$ cat config.mk
export PLATFORM = asap7
export DESIGN_NAME = ps2_send_flat
export DESIGN_NICKNAME = d
export VERILOG_FILES = /design/src/rtl/ps2_pkg.sv /design/src/rtl/ps2_send_if.sv /design/src/rtl/ps2_sync_edge.sv /design/src/rtl/ps2_send.sv /design/src/flat_wrapper.sv
export SDC_FILE = /design/constraint.sdc
export NUM_CORES = 1
export LEC_CHECK = 0
export ABC_AREA = 1
export BUFFER_PORTS_ARGS = -buffer_cell BUFx2_ASAP7_75t_R
export CORE_AREA = 0.5 0.5 8.2 8.4
export CORNER = TC
export CTS_CLUSTER_DIAMETER = 20
export DETAILED_ROUTE_END_ITERATION = 8
export DIE_AREA = 0 0 8.7 8.9
export PLACE_DENSITY = 0.81
export SLEW_MARGIN = 20
export SYNTH_ARGS = -nofsm -noshare
export SYNTH_HDL_FRONTEND = slang
export SYNTH_HIERARCHICAL = 1
export SYNTH_MINIMUM_KEEP_SIZE = 0
export SYNTH_SLANG_ARGS = --single-unit
$ cat constraint.sdc
# times in ps, capacitances in fF
create_clock -name clock -period 315 [get_ports clock]
set_input_delay 47.25 -clock clock [delete_from_list [all_inputs] [get_ports clock]]
set_output_delay 47.25 -clock clock [all_outputs]
set_load 1 [all_outputs]
$ cat src/rtl/ps2_pkg.sv
// Shared definitions for the PS/2 host-to-device sender: state encoding,
// timing defaults and frame bit positions.
package ps2_pkg;

    typedef enum logic [2:0] {
        ST_IDLE    = 3'd0,
        ST_INHIBIT = 3'd1,
        ST_START   = 3'd2,
        ST_BITS    = 3'd3,
        ST_ACK     = 3'd4,
        ST_RELEASE = 3'd5
    } ps2_state_e;

    localparam int unsigned INHIBIT_DEF = 800;
    localparam int unsigned TIMEOUT_DEF = 16000;

    localparam logic [3:0] LAST_DATA_EDGE = 4'd8;
    localparam logic [3:0] PARITY_EDGE    = 4'd9;
    localparam logic [3:0] STOP_EDGE      = 4'd10;

    // Odd parity: the bit that makes the total count of ones odd.
    function automatic logic odd_parity(input logic [7:0] d);
        return ~^d;
    endfunction

endpackage

$ cat src/rtl/ps2_send_if.sv
// Signal bundle between a host-side user and the PS/2 sender, plus the raw
// PS/2 line levels and open-drain enables.
interface ps2_send_if;
    // req is a one-cycle strobe, taken only while busy=0 (never queued);
    // done/err are one-cycle completion strobes, coincident with busy falling.
    logic       req;
    logic [7:0] di;
    logic       busy;
    logic       done;
    logic       err;
    logic       ps2ClkI;
    logic       ps2DatI;
    logic       ps2ClkOe;
    logic       ps2DatOe;

    modport master (
        output req, di, ps2ClkI, ps2DatI,
        input  busy, done, err, ps2ClkOe, ps2DatOe
    );

    modport slave (
        input  req, di, ps2ClkI, ps2DatI,
        output busy, done, err, ps2ClkOe, ps2DatOe
    );
endinterface

$ cat src/rtl/ps2_sync_edge.sv
// Two-flop synchroniser for an asynchronous line, with a falling-edge
// detector that compares consecutive ce-qualified samples.
module ps2_sync_edge (
    input  logic clock,
    input  logic reset,
    input  logic ce,
    input  logic din,
    output logic sync,
    output logic fall
);
    logic meta_q;
    logic sync_q;
    logic prev_q;

    // Idle PS/2 lines are high, so reset to 1 to avoid a phantom edge.
    always_ff @(posedge clock) begin
        if (reset) begin
            meta_q <= 1'b1;
            sync_q <= 1'b1;
            prev_q <= 1'b1;
        end else begin
            meta_q <= din;
            sync_q <= meta_q;
            if (ce) prev_q <= sync_q;
        end
    end

    assign sync = sync_q;
    assign fall = ce & prev_q & ~sync_q;
endmodule

$ cat src/rtl/ps2_send.sv
// PS/2 host-to-device byte sender. Define PS2_SEND_TIMEOUT_EN to add a
// watchdog that aborts a transfer when the device stops clocking.
module ps2_send
    import ps2_pkg::*;
#(
    parameter int unsigned INHIBIT = INHIBIT_DEF,
    parameter int unsigned TIMEOUT = TIMEOUT_DEF
) (
    input  logic        clock,
    input  logic        reset,
    input  logic        ce,
    ps2_send_if.slave   bus,
    output ps2_state_e  state_dbg
);
    localparam int INH_W = $clog2(INHIBIT + 1);

    ps2_state_e       state, state_n;
    logic [7:0]       data_q, data_n;
    logic             parity_q, parity_n;
    logic [3:0]       bit_cnt, bit_cnt_n;
    logic [INH_W-1:0] inh_cnt, inh_cnt_n;
    logic             done_q, done_n;
    logic             err_q, err_n;
    logic             clk_oe, dat_oe;
    logic             clk_sync, clk_fall;
    logic             dat_meta, dat_sync;
    logic [2:0]       bit_idx;

`ifdef PS2_SEND_TIMEOUT_EN
    localparam int WD_W = $clog2(TIMEOUT + 1);
    logic [WD_W-1:0] wd_cnt, wd_cnt_n;
`endif

    ps2_sync_edge u_clk_sync (
        .clock (clock),
        .reset (reset),
        .ce    (ce),
        .din   (bus.ps2ClkI),
        .sync  (clk_sync),
        .fall  (clk_fall)
    );

    // Data needs no edge detection; it is only sampled on clock edges.
    always_ff @(posedge clock) begin
        if (reset) begin
            dat_meta <= 1'b1;
            dat_sync <= 1'b1;
        end else begin
            dat_meta <= bus.ps2DatI;
            dat_sync <= dat_meta;
        end
    end

    always_ff @(posedge clock) begin
        if (reset) begin
            state    <= ST_IDLE;
            data_q   <= '0;
            parity_q <= 1'b0;
            bit_cnt  <= '0;
            inh_cnt  <= '0;
            done_q   <= 1'b0;
            err_q    <= 1'b0;
`ifdef PS2_SEND_TIMEOUT_EN
            wd_cnt   <= '0;
`endif
        end else begin
            state    <= state_n;
            data_q   <= data_n;
            parity_q <= parity_n;
            bit_cnt  <= bit_cnt_n;
            inh_cnt  <= inh_cnt_n;
            done_q   <= done_n;
            err_q    <= err_n;
`ifdef PS2_SEND_TIMEOUT_EN
            wd_cnt   <= wd_cnt_n;
`endif
        end
    end

    // bit_cnt n (1..8) presents data bit n-1 on the line.
    assign bit_idx = 3'(bit_cnt - 4'd1);

    always_comb begin
        state_n   = state;
        data_n    = data_q;
        parity_n  = parity_q;
        bit_cnt_n = bit_cnt;
        inh_cnt_n = inh_cnt;
        done_n    = 1'b0;
        err_n     = 1'b0;
        clk_oe    = 1'b0;
        dat_oe    = 1'b0;
`ifdef PS2_SEND_TIMEOUT_EN
        wd_cnt_n  = '0;
`endif

        case (state)
            ST_IDLE: begin
                if (bus.req) begin
                    data_n    = bus.di;
                    parity_n  = odd_parity(bus.di);
                    bit_cnt_n = '0;
                    inh_cnt_n = '0;
                    state_n   = ST_INHIBIT;
                end
            end
            ST_INHIBIT: begin
                clk_oe = 1'b1;
                if (ce) begin
                    if (inh_cnt == INH_W'(INHIBIT - 1)) state_n = ST_START;
                    else inh_cnt_n = inh_cnt + INH_W'(1);
                end
            end
            ST_START: begin
                dat_oe  = 1'b1;
                state_n = ST_BITS;
            end
            ST_BITS: begin
                // Count 0 still holds the start bit; count 10 is the released stop bit.
                if (bit_cnt == 4'd0)                 dat_oe = 1'b1;
                else if (bit_cnt <= LAST_DATA_EDGE)  dat_oe = ~data_q[bit_idx];
                else if (bit_cnt == PARITY_EDGE)     dat_oe = ~parity_q;
                if (clk_fall) begin
                    bit_cnt_n = bit_cnt + 4'd1;
                    if (bit_cnt == PARITY_EDGE) state_n = ST_ACK;
                end
            end
            ST_ACK: begin
                if (clk_fall) begin
                    if (!dat_sync) begin
                        state_n = ST_RELEASE;
                    end else begin
                        err_n   = 1'b1;
                        state_n = ST_IDLE;
                    end
                end
            end
            ST_RELEASE: begin
                if (ce && clk_sync && dat_sync) begin
                    done_n  = 1'b1;
                    state_n = ST_IDLE;
                end
            end
            default: state_n = ST_IDLE;
        endcase

`ifdef PS2_SEND_TIMEOUT_EN
        if (state inside {ST_START, ST_BITS, ST_ACK, ST_RELEASE}) begin
            if (clk_fall) begin
                wd_cnt_n = '0;
            end else if (ce) begin
                if (wd_cnt == WD_W'(TIMEOUT - 1)) begin
                    state_n = ST_IDLE;
                    done_n  = 1'b0;
                    err_n   = 1'b1;
                    clk_oe  = 1'b0;
                    dat_oe  = 1'b0;
                end else begin
                    wd_cnt_n = wd_cnt + WD_W'(1);
                end
            end else begin
                wd_cnt_n = wd_cnt;
            end
        end
`endif
    end

    assign bus.ps2ClkOe = clk_oe;
    assign bus.ps2DatOe = dat_oe;
    assign bus.busy     = (state != ST_IDLE);
    assign bus.done     = done_q;
    assign bus.err      = err_q;
    assign state_dbg    = state;
endmodule
$ cat src/flat_wrapper.sv
// flat-port wrapper written by rule: the top's interface ports become plain ports
module ps2_send_flat import ps2_pkg::*;
#(
    parameter int unsigned INHIBIT = INHIBIT_DEF,
    parameter int unsigned TIMEOUT = TIMEOUT_DEF
)
  (clock, reset, ce, state_dbg, bus_req, bus_di, bus_ps2ClkI, bus_ps2DatI, bus_busy, bus_done, bus_err, bus_ps2ClkOe, bus_ps2DatOe);
  ps2_send_if bus_i ();
  input  logic clock;
  input  logic reset;
  input  logic ce;
  output ps2_state_e state_dbg;
  input wire logic [$bits(bus_i.req)-1:0] bus_req;
  input wire logic [$bits(bus_i.di)-1:0] bus_di;
  input wire logic [$bits(bus_i.ps2ClkI)-1:0] bus_ps2ClkI;
  input wire logic [$bits(bus_i.ps2DatI)-1:0] bus_ps2DatI;
  output wire logic [$bits(bus_i.busy)-1:0] bus_busy;
  output wire logic [$bits(bus_i.done)-1:0] bus_done;
  output wire logic [$bits(bus_i.err)-1:0] bus_err;
  output wire logic [$bits(bus_i.ps2ClkOe)-1:0] bus_ps2ClkOe;
  output wire logic [$bits(bus_i.ps2DatOe)-1:0] bus_ps2DatOe;
  assign bus_i.req = bus_req;
  assign bus_i.di = bus_di;
  assign bus_i.ps2ClkI = bus_ps2ClkI;
  assign bus_i.ps2DatI = bus_ps2DatI;
  assign bus_busy = bus_i.busy;
  assign bus_done = bus_i.done;
  assign bus_err = bus_i.err;
  assign bus_ps2ClkOe = bus_i.ps2ClkOe;
  assign bus_ps2DatOe = bus_i.ps2DatOe;
  ps2_send #(.INHIBIT(INHIBIT), .TIMEOUT(TIMEOUT)) u_core (.clock(clock), .reset(reset), .ce(ce), .bus(bus_i), .state_dbg(state_dbg));
endmodule
==> results of run 1 <==
final timing paths:
path	depth (start not counted)	startpoint	endpoint	slack, ps
worst min register to register	1	u_core/dat_meta	u_core/dat_sync	44
worst min-delay path	2	bus_ps2DatI	u_core/dat_meta	10
worst max register to register	8	u_core/state_dbg[0]	u_core/inh_cnt[0]	29
worst max-delay path	8	u_core/bit_cnt[1]	bus_ps2DatOe	13
layout by cell type, fill, tap and decap left out, drive strengths merged, types with 4 or more instances in the layout:
master   n
INV     40
AOI21   22
XOR2    11
NAND2   43
BUF     36
OR3      7
NOR3     4
AND3     8
NAND3    7
DFFHQN  33
OA211   10
OR2      5
OAI21    8
AO21     8
NOR2    26
registers in the layout, indices dropped and copies added (netlist names):
register,cells
u_core/data_q,8
u_core/dat_meta,1
u_core/parity_q,1
u_core/dat_sync,1
u_core/state_dbg,3
u_core/u_clk_sync/meta_q,1
u_core/u_clk_sync/sync,1
u_core/u_clk_sync/prev_q,1
u_core/bus.err,1
u_core/bit_cnt,4
u_core/inh_cnt,10
u_core/bus.done,1
metrics by stage:
stage          power [W]  utilization  TNS (ps)
2_1_floorplan  0.0003710            -         0
3_3_place_gp   0.0003877       0.5730         0
3_5_place_dp   0.0003895       0.5730         0
4_1_cts        0.0004560       0.5835         0
5_1_grt        0.0004730       0.5894   -0.2665
6_report       0.0004568       0.5894         0
synthesized netlist by cell type (2+ instances only):
| cell | instances |
|---|---|
| OA211x2 | 10 |
| AND2x2 | 3 |
| BUFx2 | 5 |
| NAND2x2 | 5 |
| INVx2 | 3 |
| NAND3x1 | 6 |
| AND3x1 | 7 |
| AND4x1 | 2 |
| INVx1 | 31 |
| NOR2x1 | 23 |
| NAND2x1 | 38 |
| INVx3 | 2 |
| OA21x2 | 3 |
| AO21x1 | 8 |
| BUFx12f | 2 |
| NOR3x1 | 4 |
| XOR2x2 | 11 |
| DFFHQNx1 | 33 |
| NOR2x2 | 3 |
| AOI21x1 | 22 |
| OR3x1 | 7 |
| OR2x2 | 5 |
| OAI21x1 | 8 |
worst reg2reg max path, stage by stage (launching register included):
cell and delay [ps]:
DFFHQNx1 70, BUFx3 35, INVx11 9, AND3x4 28, OAI21x1 25, AOI21x1 60, NAND2x2 26, NAND2x2 18
NOR2x2 13
metal layers:
layer  track usage  part of all wire  wire length [um]  up-vias
M7               0                 0                 0        -
M6               0                 0                 0        0
M5         0.02207             0.019                 9        0
M4         0.01962             0.057                27       16
M3          0.1626              0.49               230       74
M2          0.1916              0.43               204     1081
M1               -                 -                 -      858
repair_timing:
| action | CTS | global route |
|---|---|---|
| gates resized for setup | 0 | 6 |
| setup buffers | 0 | 3 |
| endpoints found under the setup margin | 0 | 1 |
power groups by stage:
| stage | sequential (W) | clock (W) | combinational [W] |
|---|---|---|---|
| floorplan | 0.000167 | 0 | 0.000204 |
| global placement | 0.000169 | 0 | 0.000219 |
| detailed placement | 0.000169 | 0 | 0.000220 |
| CTS | 0.000163 | 0.0000715 | 0.000221 |
| global route | 0.000165 | 0.0000745 | 0.000234 |
| finish | 0.000164 | 0.0000700 | 0.000223 |
kinds of logic (layout without fill, tap and decap cells):
logic type | count (synthesis) | after routing | synth area share
AOI/OAI and AO/OA | 53 | 53 | 0.1902
and+or+nand+nor | 106 | 106 | 0.3451
buffers and inverters | 47 | 76 | 0.09740
xor gates and xnor gates | 12 | 12 | 0.06122
DFF | 33 | 33 | 0.3061
layout make-up:
type / instances / area [um^2]
Clock buffer: 5 / 0.3645
Tap cell: 58 / 1.691
Multi-Input combinational cell: 171 / 18.81
Inverter: 37 / 1.910
Clock inverter: 3 / 0.2624
Sequential cell: 33 / 9.623
Timing Repair Buffer: 31 / 2.479
Fill cell: 335 / 24.48
==> run_results.csv, run 1 <==
group,metric,value,unit
outcome,status,"completed",
yosys,ys.flop_type,"DFFHQNx1",
pwr,cellInternalPower,0.0002588,W
drt,drt_first_pass_iters,3,
sta,drv_slew,0,
placement,dp_cells,328,
sta,skew,4.619,ps
sta,worstMarginPinSlew,149.8,ps
yosys,ys_seq_area_frac,0.3061,
flow_run,max-cap-violations,0,
worst_setup_path,cp_max_fo,8,
yosys,synth_warnings,34,
floorplan,dieArea,77.43,um^2
clock_network,cts_hold_buf,0,
yosys,synth_area_per_cell,0.1252,um^2
worst_setup_path,critPathMostFrequentCell,"NOR2x1",
sta,holdWs,10.05,ps
final_layout,final_cells,338,
floorplan,pin_count,22,
floorplan,fp-row-count,29,
drt,vias,2029,
yosys,syn_nets,265,
yosys,synth_area_leaders,"DFFHQNx1 31%, NAND2x1 11%, AOI21x1 8.2%",
sta,setup_viol,0,
clock_network,clk_pin_slew,36,ps
yosys,synth_top_cell_area_share,0.3061,
clock_network,root_buffer,"BUFx2",
sta,hold_viol_final,0,
sta,relSlewSlack,0.5320,
global_routing,grt_pass1_vias,1936,
placement,dpl_worst_slack,31.97,ps
placement,io_buffers,21,
pwr,vdd_ir_drop_max,3.614,mV
pwr,p_seq_frac,0.359,
floorplan,die_h,8.900,um
global_routing,overflow,0,
drt,routed_wl,471,um
floorplan,start_util,0.5273,
global_routing,grt_first_pass_wirelength,816,um
final_layout,diodes,0,
placement,dpl-instance-area,34.16,um^2
pwr,power_switching,0.0001980,W
drt,drt_iter0_drc,59,
worst_setup_path,crit_arrival,254,ps
clock_network,cts.path.max_buffers,2,
worst_setup_path,worstSetupPathType,"register to primary output",
global_routing,grt_max_degree,20,
yosys,ys_async_sr_fraction,0,
final_layout,nets,293,
worst_setup_path,max_stage_delay,66,ps
pwr,powerDensity,13000,mW/mm^2
drt,viasPerCell,6.003,
drt,drc_errors,0,
yosys,synthCells,251,
pwr,p_leak,29.74,nW
sta,setup_ws,13.29,ps
placement,hpwl,364.2,um
sta,fmax,3314,MHz
pwr,clkPwrFrac,0.153,
clock_network,h-tree-depth,2,
worst_setup_path,path_cells,"BUFx6f -> NAND2x2 -> NOR2x1 -> AO21x1 -> NOR2x1 -> OAI21x1 -> AOI21x1 -> BUFx3",
final_layout,drive_above_1_share,0.3286,
final_layout,final_area,35.14,um^2
worst_setup_path,slowest_stage,"DFFHQNx1",
pwr,p_sw_frac,0.4335,
worst_setup_path,cp-start-kind,"register",
clock_network,cts_sinks,33,
clock_network,clk_latency,53,ps
yosys,ys_ff_latch,33,
sta,period_minus_slack,301.7,ps
clock_network,cts-buffers-inserted,5,
floorplan,core,59.62,um^2
final_layout,area_delta_synth_final,11.78,%
floorplan,die_x,8.700,um
worst_setup_path,cp_num_buf_inv,2,
worst_setup_path,required,268,ps
worst_setup_path,endpoint_kind,"primary output",
sta,period_share,0.9578,
global_routing,grt_util_all_layers,0.08188,
worst_setup_path,crit_family,"flip-flops",
clock_network,cts_tree,"done",
min_path,hp-class,"primary input to register",
drt,ant_nets,0,
drt,routedWlPerCell,1.393,um
yosys,synthDistinctLibCells,33,
pwr,p_comb_frac,0.488,
placement,place.gp.congestion,0.5036,
yosys,yosysTopAreaCell,"DFFHQNx1",
yosys,syn_area,31.43,um^2
No activity file was read; power rests on OpenSTA's default activity.
==> run 2: changes to the inputs <==
- clock period: 315 -> 360 ps (I/O delays scaled with it)
==> run_results.csv, run 2 (synthesis gave the netlist of run 1 again) <==
group,metric,value,unit
drt,drc_errors,0,
floorplan,dieArea,77.43,um^2
final_layout,area_delta_synth_final,9.835,%
floorplan,die_x,8.700,um
clock_network,cts_hold_buf,0,
drt,vias,2008,
pwr,p_total,0.0003920,W
final_layout,multi_input_area,18.75,um^2
pwr,powerDensity,11350,mW/mm^2
worst_setup_path,crit_arrival,265,ps
sta,setup_viol,0,
final_layout,diodes,0,
worst_setup_path,reg2reg_from,"u_core/state_dbg[0]",
floorplan,core,59.62,um^2
clock_network,cts.path.max_buffers,2,
placement,io_buffers,21,
global_routing,m4_usage,0.02121,
clock_network,cts_tree,"done",
final_layout,mostFrequentLayoutCells,"38 x NAND2x1, 33 x DFFHQNx1, 31 x INVx1, 26 x BUFx2, 23 x NOR2x1",
sta,worstMarginPinSlew,112.5,ps
final_layout,nets,288,
clock_network,root_buffer,"BUFx2",
pwr,p_leak,28.44,nW
worst_setup_path,required,306,ps
placement,dpl-instance-area,33.90,um^2
final_layout,final_cells,333,
sta,finalSetupTns,0,ps
clock_network,cts_sinks,33,
final_layout,final_common_cell,"NAND2x1",
drt,viasPerCell,6.030,
sta,rsz0062_at_grt,"no",
final_layout,drive_above_1_share,0.3018,
worst_setup_path,r2r-end,"u_core/inh_cnt[0]",
drt,routedWlPerCell,1.423,um
drt,drt_first_pass_iters,3,
worst_setup_path,reg2reg_slack,52,ps
floorplan,pin_count,22,
global_routing,m2_usage,0.1951,
global_routing,grt_max_degree,20,
clock_network,cts_setup_buffers,0,
global_routing,grt_pass1_vias,1863,
clock_network,h-tree-depth,2,
final_layout,final_area,34.53,um^2
worst_setup_path,endpoint_kind,"primary output",
worst_setup_path,cp-start-kind,"register",
flow_run,max-cap-violations,0,
final_layout,fillerInstances,337,
sta,skew,5.119,ps
worst_setup_path,crit_path_end,"bus_ps2DatOe",
worst_setup_path,worstSetupPathType,"register to primary output",
floorplan,start_util,0.5273,
drt,routed_wl,474,um
global_routing,grt_use_m3,0.1580,
worst_setup_path,startpoint,"u_core/bit_cnt[2]",
placement,hpwl,367.6,um
global_routing,grt_first_pass_wirelength,813,um
worst_setup_path,cp_max_fo,4,
clock_network,cts-buffers-inserted,5,
global_routing,grt_util_all_layers,0.08156,
clock_network,clk_pin_slew,38,ps
global_routing,busiest_layer,"M2",
sta,relSlewSlack,0.6483,
floorplan,die_h,8.900,um
sta,period_minus_slack,319.1,ps
drt,ant_nets,0,
outcome,status,"completed",
final_layout,largestRegisters,"u_core/inh_cnt: 10 flops, u_core/data_q: 8 flops, u_core/bit_cnt: 4 flops",
clock_network,cts_resized,0,
clock_network,clk_latency,53,ps
final_layout,largest_reg_flops,10,
sta,drv_slew,0,
final_layout,register_area,9.623,um^2
worst_setup_path,r2r_cells,8,
sta,period_share,0.8864,
sta,fmax,3134,MHz
pwr,vdd_ir_drop_max,3.088,mV
sta,hold_viol_final,0,
placement,place.gp.congestion,0.5224,
placement,dp_cells,325,
global_routing,overflow,0,
drt,drt_iter0_drc,36,
min_path,hp-class,"primary input to register",
floorplan,fp-row-count,29,
final_layout,largest-register,"u_core/inh_cnt",
-- run 2: critical path: stages (launching register included) --
cell,delay [ps]
DFFHQNx1,72
INVx1,25
OA21x2,25
OR3x1,31
NOR2x1,13
OAI21x1,12
AOI21x1,13
BUFx2,20
-- run 2: layout make-up --
type,count,share of cell area
well taps,58,0.04899
clock inverters,3,0.007601
clock buffers,5,0.01056
multi-input cells,171,0.5431
inverters,37,0.05405
flip-flops and latches,33,0.2787
repair buffers,26,0.05701
-- run 2: worst min-delay path by stage --
stage | cells past startpoint | endpoint | startpoint
2_1_floorplan | 1 | u_core/u_clk_sync/sync | u_core/u_clk_sync/meta_q
3_3_place_gp | 1 | u_core/u_clk_sync/sync | u_core/u_clk_sync/meta_q
3_5_place_dp | 1 | u_core/dat_sync | u_core/dat_meta
4_1_cts | 2 | u_core/dat_meta | bus_ps2DatI
5_1_grt | 2 | u_core/dat_meta | bus_ps2DatI
6_report | 2 | u_core/dat_meta | bus_ps2DatI
-- run 2: metal layers --
layer | vias to the layer above | routed length, um
M7 | - | 0
M6 | 0 | 0
M5 | 0 | 11
M4 | 16 | 28
M3 | 74 | 226
M2 | 1070 | 208
M1 | 848 | -
-- run 2: metrics by stage --
stage | hold slack [ps] | worst slack (ps) | utilization
3_5_place_dp | 46.30 | 56.97 | 0.5686
6_report | 15.82 | 40.90 | 0.5791
5_1_grt | 10.96 | 31.99 | 0.5791
2_1_floorplan | 45.40 | 93.18 | -
3_3_place_gp | 45.84 | 62.25 | 0.5686
4_1_cts | 14.31 | 40.94 | 0.5791
-- run 2: report_power, final --
| group | internal [W] | switching (W) |
|---|---|---|
| registers | 0.000131 | 0.0000150 |
| clock network | 0.0000185 | 0.0000426 |
| logic | 0.0000711 | 0.000114 |
